### src/rtl/bist_apb_sequencer.sv
// APB requester that sequences runtime BIST runs (start, poll STATUS, fetch signature, clear)
// and reports pass / fail / timeout to the safety monitor.
module bist_apb_sequencer #(
    parameter int unsigned PERIOD         = 1000,
    parameter int unsigned POLL_GAP       = 8,
    parameter int unsigned MAX_POLLS      = 16,
    parameter int unsigned PREADY_TIMEOUT = 64,
    parameter logic [31:0] CTRL_ADDR      = 32'h0000_0000,
    parameter logic [31:0] STATUS_ADDR    = 32'h0000_0004,
    parameter logic [31:0] SIG_ADDR       = 32'h0000_0008
) (
    input  logic        clk_i,
    input  logic        rst_ni,
    input  logic        enable_i,
    input  logic        trigger_i,
    input  logic        clear_i,
    output logic [31:0] paddr_o,
    output logic        psel_o,
    output logic        penable_o,
    output logic        pwrite_o,
    output logic [31:0] pwdata_o,
    input  logic [31:0] prdata_i,
    input  logic        pready_i,
    output logic        busy_o,
    output logic        pass_o,
    output logic        fail_o,
    output logic        timeout_o,
    output logic [31:0] last_sig_o,
    output logic [15:0] run_count_o
);

    localparam int unsigned PER_W  = (PERIOD > 1)         ? $clog2(PERIOD)         : 1;
    localparam int unsigned GAP_W  = (POLL_GAP > 1)       ? $clog2(POLL_GAP)       : 1;
    localparam int unsigned POLL_W = (MAX_POLLS > 1)      ? $clog2(MAX_POLLS)      : 1;
    localparam int unsigned WAIT_W = (PREADY_TIMEOUT > 1) ? $clog2(PREADY_TIMEOUT) : 1;

    localparam logic [PER_W-1:0]  PER_LAST  = PER_W'(PERIOD - 1);
    localparam logic [GAP_W-1:0]  GAP_LAST  = GAP_W'(POLL_GAP - 1);
    localparam logic [POLL_W-1:0] POLL_LAST = POLL_W'(MAX_POLLS - 1);
    localparam logic [WAIT_W-1:0] WAIT_LAST = WAIT_W'(PREADY_TIMEOUT - 1);

    typedef enum logic [2:0] {
        S_IDLE,
        S_WR_START,
        S_RD_STATUS,
        S_GAP,
        S_RD_SIG,
        S_WR_CLEAR
    } state_t;

    // Sub-phase of a transfer state; PH_IDLE is the mandatory psel=0 cycle before SETUP.
    typedef enum logic [1:0] {
        PH_IDLE,
        PH_SETUP,
        PH_ACCESS
    } phase_t;

    state_t              r_state;
    phase_t              r_phase;
    logic [PER_W-1:0]    r_per_cnt;
    logic [GAP_W-1:0]    r_gap_cnt;
    logic [POLL_W-1:0]   r_poll_cnt;
    logic [WAIT_W-1:0]   r_wait_cnt;
    logic                r_err;
    logic [31:0]         r_paddr;
    logic                r_psel;
    logic                r_penable;
    logic                r_pwrite;
    logic [31:0]         r_pwdata;
    logic                r_busy;
    logic                r_pass;
    logic                r_fail;
    logic                r_timeout;
    logic [31:0]         r_last_sig;
    logic [15:0]         r_run_count;
    logic                w_start;

    function automatic logic [31:0] f_addr(input state_t s);
        case (s)
            S_RD_STATUS: f_addr = STATUS_ADDR;
            S_RD_SIG:    f_addr = SIG_ADDR;
            default:     f_addr = CTRL_ADDR;
        endcase
    endfunction

    // The first IDLE cycle after a run still shows busy, so triggers there are dropped too.
    assign w_start = (r_state == S_IDLE) && !r_busy &&
                     (trigger_i || (enable_i && (r_per_cnt == PER_LAST)));

    always_ff @(posedge clk_i or negedge rst_ni) begin
        if (!rst_ni) begin
            r_state     <= S_IDLE;
            r_phase     <= PH_IDLE;
            r_per_cnt   <= '0;
            r_gap_cnt   <= '0;
            r_poll_cnt  <= '0;
            r_wait_cnt  <= '0;
            r_err       <= 1'b0;
            r_paddr     <= '0;
            r_psel      <= 1'b0;
            r_penable   <= 1'b0;
            r_pwrite    <= 1'b0;
            r_pwdata    <= '0;
            r_busy      <= 1'b0;
            r_pass      <= 1'b0;
            r_fail      <= 1'b0;
            r_timeout   <= 1'b0;
            r_last_sig  <= '0;
            r_run_count <= '0;
        end else begin
            r_pass <= 1'b0;
            if (clear_i) begin
                r_fail    <= 1'b0;
                r_timeout <= 1'b0;
            end
            case (r_state)
                S_IDLE: begin
                    if (!enable_i || w_start || (r_per_cnt == PER_LAST)) begin
                        r_per_cnt <= '0;
                    end else begin
                        r_per_cnt <= r_per_cnt + 1'b1;
                    end
                    if (w_start) begin
                        r_busy   <= 1'b1;
                        r_state  <= S_WR_START;
                        r_phase  <= PH_SETUP;
                        r_psel   <= 1'b1;
                        r_paddr  <= CTRL_ADDR;
                        r_pwrite <= 1'b1;
                        r_pwdata <= 32'd1;
                    end else begin
                        r_busy <= 1'b0;
                    end
                end
                S_GAP: begin
                    if (r_gap_cnt == GAP_LAST) begin
                        r_state  <= S_RD_STATUS;
                        r_phase  <= PH_SETUP;
                        r_psel   <= 1'b1;
                        r_paddr  <= STATUS_ADDR;
                        r_pwrite <= 1'b0;
                    end else begin
                        r_gap_cnt <= r_gap_cnt + 1'b1;
                    end
                end
                default: begin
                    case (r_phase)
                        PH_IDLE: begin
                            r_phase  <= PH_SETUP;
                            r_psel   <= 1'b1;
                            r_paddr  <= f_addr(r_state);
                            r_pwrite <= (r_state == S_WR_START) || (r_state == S_WR_CLEAR);
                            r_pwdata <= (r_state == S_WR_START) ? 32'd1 : 32'd0;
                        end
                        PH_SETUP: begin
                            r_phase    <= PH_ACCESS;
                            r_penable  <= 1'b1;
                            r_wait_cnt <= '0;
                        end
                        default: begin
                            if (pready_i) begin
                                r_psel    <= 1'b0;
                                r_penable <= 1'b0;
                                r_pwrite  <= 1'b0;
                                r_phase   <= PH_IDLE;
                                case (r_state)
                                    S_WR_START: begin
                                        r_state    <= S_RD_STATUS;
                                        r_poll_cnt <= '0;
                                    end
                                    S_RD_STATUS: begin
                                        if (prdata_i[0]) begin
                                            r_err   <= prdata_i[1];
                                            r_state <= S_RD_SIG;
                                        end else if (r_poll_cnt == POLL_LAST) begin
                                            r_timeout <= 1'b1;
                                            r_state   <= S_IDLE;
                                        end else begin
                                            r_poll_cnt <= r_poll_cnt + 1'b1;
                                            r_gap_cnt  <= '0;
                                            r_state    <= S_GAP;
                                        end
                                    end
                                    S_RD_SIG: begin
                                        r_last_sig <= prdata_i;
                                        r_state    <= S_WR_CLEAR;
                                    end
                                    S_WR_CLEAR: begin
                                        r_state     <= S_IDLE;
                                        r_run_count <= r_run_count + 1'b1;
                                        if (r_err) begin
                                            r_fail <= 1'b1;
                                        end else begin
                                            r_pass <= 1'b1;
                                        end
                                    end
                                    default: ;
                                endcase
                            end else if (r_wait_cnt == WAIT_LAST) begin
                                r_psel    <= 1'b0;
                                r_penable <= 1'b0;
                                r_pwrite  <= 1'b0;
                                r_phase   <= PH_IDLE;
                                r_state   <= S_IDLE;
                                r_timeout <= 1'b1;
                            end else begin
                                r_wait_cnt <= r_wait_cnt + 1'b1;
                            end
                        end
                    endcase
                end
            endcase
        end
    end

    assign paddr_o     = r_paddr;
    assign psel_o      = r_psel;
    assign penable_o   = r_penable;
    assign pwrite_o    = r_pwrite;
    assign pwdata_o    = r_pwdata;
    assign busy_o      = r_busy;
    assign pass_o      = r_pass;
    assign fail_o      = r_fail;
    assign timeout_o   = r_timeout;
    assign last_sig_o  = r_last_sig;
    assign run_count_o = r_run_count;

endmodule

### config.mk
export PLATFORM = asap7
export DESIGN_NAME = bist_apb_sequencer
export DESIGN_NICKNAME = d
export VERILOG_FILES = /design/src/rtl/bist_apb_sequencer.sv
export SDC_FILE = /design/constraint.sdc
export NUM_CORES = 1
export LEC_CHECK = 0
export ABC_AREA = 1
export BUFFER_PORTS_ARGS = -buffer_cell BUFx2_ASAP7_75t_R
export CAP_MARGIN = 20
export CORE_MARGIN = 1.5
export CORE_UTILIZATION = 25
export CORNER = WC
export CTS_CLUSTER_DIAMETER = 25
export CTS_CLUSTER_SIZE = 24
export DETAILED_ROUTE_END_ITERATION = 16
export HOLD_SLACK_MARGIN = 8.0
export SYNTH_ARGS = -nofsm -noshare
export SYNTH_HDL_FRONTEND = slang
export SYNTH_SLANG_ARGS = --single-unit
### constraint.sdc
# times in ps, capacitances in fF
create_clock -name clk_i -period 1140 [get_ports clk_i]
set_input_delay 0 -clock clk_i [delete_from_list [all_inputs] [get_ports clk_i]]
set_output_delay 0 -clock clk_i [all_outputs]
set_load 0.5 [all_outputs]
==> flow_summary.ini, run 1 <==
[place]
gp_congestion = 0.525
hpwl_um = 1150
place_inst = 821
io_buffers = 95

[finish]
final_common_cell = BUFx2
area_growth_pct = 33.6
layout_common_cells = BUFx2 (240), INVx1 (87), DFFASRHQNx1 (87), TIEHIx1 (87), NAND2x1 (66)
layout.cells.non_filler = 984
utilization = 0.339
n_antenna_cell = 0
num-nets-final = 893
fillers = 1333
final_layout_size_suffix_gt1_frac = 0.390

[floorplanning]
die_w_um = 19.9
core_area_um2 = 283
die-area_um2 = 398
ios = 157
start_util = 0.254
fp.dieH_um = 19.9
row_count = 62

[route]
viasPerCell = 5.46
vias = 5372
first_iter_violations = 127
drc = 0
routed-wl-m4_um = 154
wl_m3_um = 700
wl_m2_um = 678
drtPass1Iterations = 4
ant_nets = 0
avgRoutedWirePerCell_um = 1.64
routed_wirelength_um = 1610

[clock_tree]
cts_setup_buffers = 0
cts.sinks = 87
cts.htree.levels = 3
cts_buffers = 9
cts_buffer_depth = 2
clock_latency_ps = 99
cts_root_buf = BUFx4
cts_tree = built
clk_pin_slew_ps = 48

[job]
cap_viol_max_count = 0

[logic_synthesis]
synth_comb_area_leader = simple AND/OR/NAND/NOR gates
yosysTopAreaCell = DFFASRHQNx1
netlist_area_um2 = 71.7
synth-simple-area-share = 0.226
synth.avg_cell_area_um2 = 0.136
ys_seq_area_frac = 0.460
synth-main-ff-cell = DFFASRHQNx1
synthDistinctLibCells = 35
yosys.area_share.xor_xnor = 0.0246
synthTopCellsByArea = DFFASRHQNx1 (46%), NAND2x1 (8.0%), BUFx2 (6.4%), OA21x2 (5.4%), INVx1 (5.3%)
synth_top_area_frac = 0.460
synth_fa_ha_area_frac = 0
synth-compound-area-share = 0.148
ys_warn_count = 1
ys_ff_latch = 87
synthCells = 527
async_flop_share = 1.00

[timing]
maxSlewHeadroom = 0.202
finClkSkew_ps = 8.39
rsz0062_at_grt = no
timing.final.crit_share = 0.596
fin_setup_tns_ps = 0
setup_viol_count_final = 0
fin_crit_ps = 679
finalMaxSlewViolations = 0
final_hold_viol_count = 0
clock.fmax_ghz = 1.47
worst_pin_slew_ps = 255

[worst_setup_path]
start_kind = register
critPathMaxStageDelay_ps = 143
path_max_fanout = 53
cpMostUsedCell = NAND2x2
reg2reg_slack_ps = 461
slowest_stage = DFFASRHQNx1
cp-end-kind = register
crit_chain = AND2x4, NAND2x2, NAND2x2, OR3x1, BUFx3, NAND2x1, OA21x2, BUFx2
critPathRequiredTime_ps = 1211
crit_arrival_ps = 750
critical_path_class = register to register

[hold_path]
min_path_type = input port to asynchronous set/reset pin

[global_routing]
grt_max_degree = 54
grt.overflow.total = 0
grt_pass1_wl_um = 2470
grt_usage = 0.0487
grt_pass1_vias = 5016

[power_and_ir_drop]
peakVddDrop_v = 0.00105
power_leakage_nw = 943
powerDensity_nw_per_um2 = 3430

[run_status]
status = completed
cells in the mapped netlist (5+ instances only):
cell type,instances
INVx1,87
BUFx6f,5
NAND2x1,66
AND3x1,16
AO21x1,18
AND2x2,7
NOR2x1,34
NAND3x1,11
AOI21x1,11
BUFx2,63
XOR2x2,10
OA21x2,38
DFFASRHQNx1,87
OAI21x1,22
NAND2x2,5
OR3x1,10
sequential cells by signal, summed over array words and instances, names as in the netlist:
| register | cells |
|---|---|
| busy_o | 1 |
| fail_o | 1 |
| last_sig_o | 32 |
| paddr_o | 2 |
| pass_o | 1 |
| penable_o | 1 |
| psel_o | 1 |
| pwdata_o | 1 |
| pwrite_o | 1 |
| r_err | 1 |
| r_gap_cnt | 3 |
| r_per_cnt | 10 |
| r_phase | 2 |
| r_poll_cnt | 4 |
| r_state | 3 |
| r_wait_cnt | 6 |
| run_count_o | 16 |
| timeout_o | 1 |
per-layer routing:
metal	global-route usage	part of all wire	vias to the layer above
M1	-	-	2079
M2	0.117	0.42	2903
M3	0.0884	0.43	302
M4	0.0183	0.096	88
M5	0.0155	0.048	0
M6	0	0	0
M7	0	0	-
final cells by class:
cell class | instances | area, um^2 | area share
clock inverter | 7 | 1.20 | 0.0125
timing repair buffer | 244 | 17.9 | 0.187
sequential | 87 | 33.0 | 0.344
tie | 148 | 6.47 | 0.0675
multi-input combinational | 273 | 28.6 | 0.298
clock buffer | 9 | 0.919 | 0.00958
inverter | 92 | 4.11 | 0.0429
tap | 124 | 3.62 | 0.0377
critical path: cells and delay by family, from the launching register on:
family          cells  cell delay, ps
buf+inv             2             142
simple gates        5             294
compound gates      1              40
flops               1             143
metrics by stage:
step	power, mW	hold slack [ps]	area, um^2	setup slack (ps)
after floorplan	0.240	-28.2	78.1	677
after global placement	0.268	21.9	82.9	514
after detailed placement	0.268	22.7	82.9	513
after CTS	0.330	10.9	95.8	479
after global routing	0.344	8.75	95.8	447
final	0.328	8.52	95.8	461
power by group:
part	internal, mW	switching [mW]	total, mW	leakage, nW
clock	0.0148	0.0289	0.0438	28.3
combinational	0.0795	0.0857	0.166	697
sequential	0.0978	0.0206	0.119	218
worst paths after layout:
kind,depth (start not counted),to,startpoint
max in group asynchronous,5,run_count_o[1]$_DFFE_PN0P_,rst_ni
hold / removal,5,psel_o$_DFFE_PN0P_,rst_ni
setup / recovery,8,last_sig_o[29]$_DFFE_PN0P_,r_state[2]$_DFFE_PN0P_
hold reg to reg,1,r_phase[0]$_DFFE_PN0P_,r_phase[0]$_DFFE_PN0P_
setup reg to reg,8,last_sig_o[29]$_DFFE_PN0P_,r_state[2]$_DFFE_PN0P_
min in group clk_i,6,r_per_cnt[9]$_DFFE_PN0P_,trigger_i
repair_timing:
item                       in CTS  in global routing
setup endpoints to repair       0                  0
hold buffers                  147                  0
hold endpoints to repair       98                  0
cell families (layout without fill, tap and decap cells):
logic type | count (synthesis) | after routing
other cells | 2 | 148
flops | 87 | 87
compound gates | 98 | 98
buf+inv | 165 | 352
simple gates | 164 | 164
xor+xnor | 11 | 11
No activity file was read; power rests on OpenSTA's default activity.
==> run 2: changes to the inputs <==
--- a/config.mk
+++ b/config.mk
@@ -5,7 +5,7 @@
 export SDC_FILE = /design/constraint.sdc
 export NUM_CORES = 1
 export LEC_CHECK = 0
-export ABC_AREA = 1
+export ABC_AREA = 0
 export BUFFER_PORTS_ARGS = -buffer_cell BUFx2_ASAP7_75t_R
 export CAP_MARGIN = 20
 export CORE_MARGIN = 1.5
==> constraint.sdc (replaced) <==
# times in ps, capacitances in fF
create_clock -name clk_i -period 680 [get_ports clk_i]
set_input_delay 0 -clock clk_i [delete_from_list [all_inputs] [get_ports clk_i]]
set_output_delay 0 -clock clk_i [all_outputs]
set_load 0.5 [all_outputs]
==> run 2 against run 1 <==
- via count hardly changed
- first-iteration DRC count shrank 21%
- core utilization rose by 0.31 points
==> flow_summary.ini, run 2 <==
[run_status]
status = completed

[finish]
final_layout_size_suffix_gt1_frac = 0.379
utilization = 0.342
num-nets-final = 850
layout_common_cells = BUFx2 (237), DFFASRHQNx1 (87), TIEHIx1 (87)
final_common_cell = BUFx2
n_antenna_cell = 0
largest_reg_flops = 32
area_growth_pct = 33.1

[timing]
worst_pin_slew_ps = 168
fin_setup_tns_ps = 0
setup_viol_count_final = 0
clock.fmax_ghz = 1.85
fin_crit_ps = 540
rsz0062_at_grt = no
finClkSkew_ps = 6.72
final_hold_viol_count = 0
timing.final.crit_share = 0.794
maxSlewHeadroom = 0.476
finalMaxSlewViolations = 0

[place]
gp_congestion = 0.524
io_buffers = 95
hpwl_um = 1120

[floorplanning]
die_w_um = 19.6
die-area_um2 = 384
ios = 157
fp.dieH_um = 19.6
start_util = 0.257
core_area_um2 = 268
row_count = 60

[route]
viasPerCell = 5.74
ant_nets = 0
drtPass1Iterations = 4
first_iter_violations = 100
avgRoutedWirePerCell_um = 1.72
routed_wirelength_um = 1610
vias = 5375
routed-wl-m4_um = 176
wl_m3_um = 698
drc = 0
wl_m2_um = 668

[global_routing]
grt_util_m3 = 0.0907
grt_max_degree = 54
grt_pass1_wl_um = 2600
grt-busiest-layer = M2
grt_usage = 0.0509
grt_use_m4 = 0.0213
grt_pass1_vias = 5067
grt.overflow.total = 0
grtUsagem2 = 0.125

[job]
cap_viol_max_count = 0

[clock_tree]
cts_hold_buf = 141
cts.sinks = 87
clk_pin_slew_ps = 40
clock_latency_ps = 95
cts_tree = built
cts_root_buf = BUFx4
cts.htree.levels = 3
cts_setup_buffers = 0
cts_buffers = 9
cts_buffer_depth = 2

[logic_synthesis]
yosysMostFrequentCell = DFFASRHQNx1
synthTopCellsByArea = DFFASRHQNx1 (48%), BUFx2 (8.5%), AO21x1 (7.0%), NOR2x1 (5.2%), INVx1 (4.6%)
ys_seq_area_frac = 0.480
synth_top_area_frac = 0.480
async_flop_share = 1.00
synth-main-ff-cell = DFFASRHQNx1
yosysTopAreaCell = DFFASRHQNx1
yosys-top-cells-count = DFFASRHQNx1 (87), BUFx2 (80), INVx1 (73)
synthCells = 502
ys_warn_count = 1
netlist_area_um2 = 68.8
synthDistinctLibCells = 32
ys_ff_latch = 87
synth.avg_cell_area_um2 = 0.137

[worst_setup_path]
path_max_fanout = 11
cp-startpoint = r_state[1]$_DFFE_PN0P_
r2r-start = r_state[1]$_DFFE_PN0P_
crit_arrival_ps = 607
cp-end-kind = register
start_kind = register
critPathRequiredTime_ps = 747
critical_path_class = register to register

[power_and_ir_drop]
peakVddDrop_v = 0.00219
powerDensity_nw_per_um2 = 5750
power_leakage_nw = 828

[hold_path]
hold_start = prdata_i[19]
min_path_type = input port to register
-- run 2: final timing paths --
kind | to | cells after the start | slack, ps
setup / recovery | run_count_o[15]$_DFFE_PN0P_ | 5 | 140
hold / removal | last_sig_o[19]$_DFFE_PN0P_ | 5 | 13
setup reg to reg | run_count_o[15]$_DFFE_PN0P_ | 5 | 140
hold reg to reg | penable_o$_DFFE_PN0P_ | 1 | 82
max in group asynchronous | last_sig_o[25]$_DFFE_PN0P_ | 5 | 602
min in group asynchronous | r_per_cnt[3]$_DFFE_PN0P_ | 5 | 14
-- run 2: area by class of cell --
cell class              instances  area (um^2)
clock buffers                  12         1.24
clock inverters                 4        0.365
fillers                      1277          176
inverters                      73         3.19
multi-input cells             253         26.0
flip-flops and latches         87         33.0
well taps                     120         3.50
tie cells                     148         6.47
repair buffers                240         17.7
-- run 2: logic make-up (layout without fill, tap and decap cells) --
logic type | count (synthesis) | after routing | share of synthesized area
buffers and inverters | 160 | 329 | 0.141
AND/OR/NAND/NOR | 133 | 133 | 0.184
AO/OA/AOI/OAI | 102 | 102 | 0.153
flip-flops | 87 | 87 | 0.480
XOR/XNOR | 18 | 18 | 0.0424
other | 2 | 148 | 0.00127
-- run 2: layer usage --
layer,part of all wire,up-vias
M7,0,-
M6,0,0
M5,0.042,0
M4,0.11,75
M3,0.43,366
M2,0.41,2889
M1,-,2045
-- run 2: critical path, stage by stage (launching register included) --
cell	delay, ps
DFFASRHQNx1	144
INVx1	75
OR4x1	74
OR5x1	107
OR5x1	89
XNOR2x1	21
-- run 2: power breakdown --
part	total [mW]	switching, mW	internal (mW)
logic	0.251	0.114	0.136
clock network	0.0678	0.0404	0.0273
registers	0.207	0.0415	0.166
-- run 2: through the flow --
step / area [um^2] / hold slack [ps] / instances / worst slack, ps / power (mW)
CTS: 91.5 / 8.84 / 937 / 145 / 0.528
global route: 91.5 / 8.50 / 937 / 131 / 0.552
floorplan: 75.2 / -28.2 / 648 / 230 / 0.389
global placement: 79.5 / 22.9 / 780 / 154 / 0.429
detailed placement: 79.5 / 23.7 / 780 / 150 / 0.431
finish: 91.5 / 12.7 / 937 / 140 / 0.526
==> run 3: changes to the inputs <==
==> constraint.sdc (replaced) <==
# times in ps, capacitances in fF
create_clock -name clk_i -period 480 [get_ports clk_i]
set_input_delay 0 -clock clk_i [delete_from_list [all_inputs] [get_ports clk_i]]
set_output_delay 0 -clock clk_i [all_outputs]
set_load 0.5 [all_outputs]
==> run 3 against run 2 <==
- final cell count rose by 3.1%
- clock power rose by 47%
- via count rose by 4.2%
- fmax rose by 16%
- routed wire length rose by 6.6%
- critical endpoint is now last_sig_o[11]$_DFFE_PN0P_
==> flow_summary.ini, run 3 (synthesis results as in run 2) <==
[run_status]
status = completed

[global_routing]
grt_pass1_vias = 5181
grt_pass1_wl_um = 2720
grt.overflow.total = 0
grt_usage = 0.0541
grt_max_degree = 42

[floorplanning]
start_util = 0.257
die_w_um = 19.6
die-area_um2 = 384
core_area_um2 = 268
ios = 157
row_count = 60
fp.dieH_um = 19.6

[route]
viasPerCell = 5.80
first_iter_violations = 168
ant_nets = 0
drc = 0
drtPass1Iterations = 4
routed_wirelength_um = 1720
avgRoutedWirePerCell_um = 1.78
vias = 5601

[worst_setup_path]
cp-end-kind = register
critical_path_class = register to register
slowest_stage = DFFASRHQNx1
critPathRequiredTime_ps = 552
crit_chain = BUFx3, INVx1, AND4x1, BUFx6f, AO21x1
critPathMaxStageDelay_ps = 119
start_kind = register
crit_arrival_ps = 536
reg2reg_slack_ps = 15
path_max_fanout = 21

[timing]
rsz0062_at_grt = no
finClkSkew_ps = 8.35
fin_crit_ps = 465
timing.final.crit_share = 0.968
clock.fmax_ghz = 2.15
maxSlewHeadroom = 0.438
finalMaxSlewViolations = 0
final_hold_viol_count = 0
fin_setup_tns_ps = 0
setup_viol_count_final = 0
worst_pin_slew_ps = 180
setup_ws_ps = 15.5

[finish]
final_common_cell = BUFx2
layout_common_cells = BUFx2 (262), DFFASRHQNx1 (87), TIEHIx1 (87)
seq_area_um2 = 33.0
layout.cells.non_filler = 966
final_layout_size_suffix_gt1_frac = 0.402
fillers = 1227
n_antenna_cell = 0
utilization = 0.353
num-nets-final = 879
area_growth_pct = 37.3
largest_reg_flops = 32
multiInputGateArea_um2 = 26.1

[place]
hpwl_um = 1150
io_buffers = 95
gp_congestion = 0.531
place_inst = 802
pre_cts_slack_ps = 17.4

[clock_tree]
cts_buffers = 9
cts.htree.levels = 3
cts_buffer_depth = 2
clk_pin_slew_ps = 42
cts.sinks = 87
cts_tree = built
clock_latency_ps = 100
cts_root_buf = BUFx4

[power_and_ir_drop]
finalPower_uw = 745
peakVddDrop_v = 0.00348
power_leakage_nw = 864
powerDensity_nw_per_um2 = 7880

[hold_path]
min_path_type = input port to register

[job]
cap_viol_max_count = 0
==> run 3: final timing paths <==
| path | startpoint | endpoint | cells after the start |
|---|---|---|---|
| min reg2reg | penable_o$_DFFE_PN0P_ | penable_o$_DFFE_PN0P_ | 1 |
| max in group asynchronous | rst_ni | r_wait_cnt[2]$_DFFE_PN0P_ | 7 |
| min in group asynchronous | rst_ni | r_phase[1]$_DFFE_PN0P_ | 6 |
| min | trigger_i | r_per_cnt[8]$_DFFE_PN0P_ | 5 |
| max reg2reg | r_state[2]$_DFFE_PN0P_ | last_sig_o[11]$_DFFE_PN0P_ | 5 |
| max | r_state[2]$_DFFE_PN0P_ | last_sig_o[11]$_DFFE_PN0P_ | 5 |
==> run 3: per-layer routing <==
layer | vias to the layer above | track usage | routed length (um) | part of all wire
M7 | - | 0 | 0 | 0
M6 | 0 | 0 | 0 | 0
M5 | 0 | 0.0158 | 73 | 0.042
M4 | 79 | 0.0182 | 155 | 0.090
M3 | 381 | 0.0996 | 772 | 0.45
M2 | 3037 | 0.132 | 717 | 0.42
M1 | 2104 | - | - | -
==> run 3: layout make-up <==
type,count,area share
clock inverters,6,0.0133
flip-flops and latches,87,0.349
tie cells,148,0.0685
inverters,73,0.0338
repair buffers,269,0.212
multi-input cells,253,0.276
clock buffers,10,0.0105
well taps,120,0.0370
==> run 3: repair_timing <==
action | in CTS | in global routing
setup endpoints to repair | 0 | 32
setup buffers | 0 | 1
endpoints found under the hold margin | 95 | 0
hold buffers | 147 | 0
==> run 3: power breakdown <==
| group | switching [mW] | total (mW) | internal [mW] |
|---|---|---|---|
| Clock | 0.0651 | 0.100 | 0.0350 |
| Combinational | 0.175 | 0.362 | 0.187 |
| Sequential | 0.0475 | 0.282 | 0.234 |
==> run 3: critical path: cells and delay by family (launching register included) <==
family / cells / cell delay (ps)
AOI/OAI and AO/OA: 1 / 38
buffers and inverters: 3 / 173
DFF: 1 / 119
and+or+nand+nor: 1 / 96
==> run 3: through the flow <==
stage	hold slack [ps]	area [um^2]
global placement	21.7	81.3
finish	16.1	94.4
detailed placement	22.6	81.3
CTS	11.5	94.3
global route	12.9	94.4
floorplan	-28.2	75.2
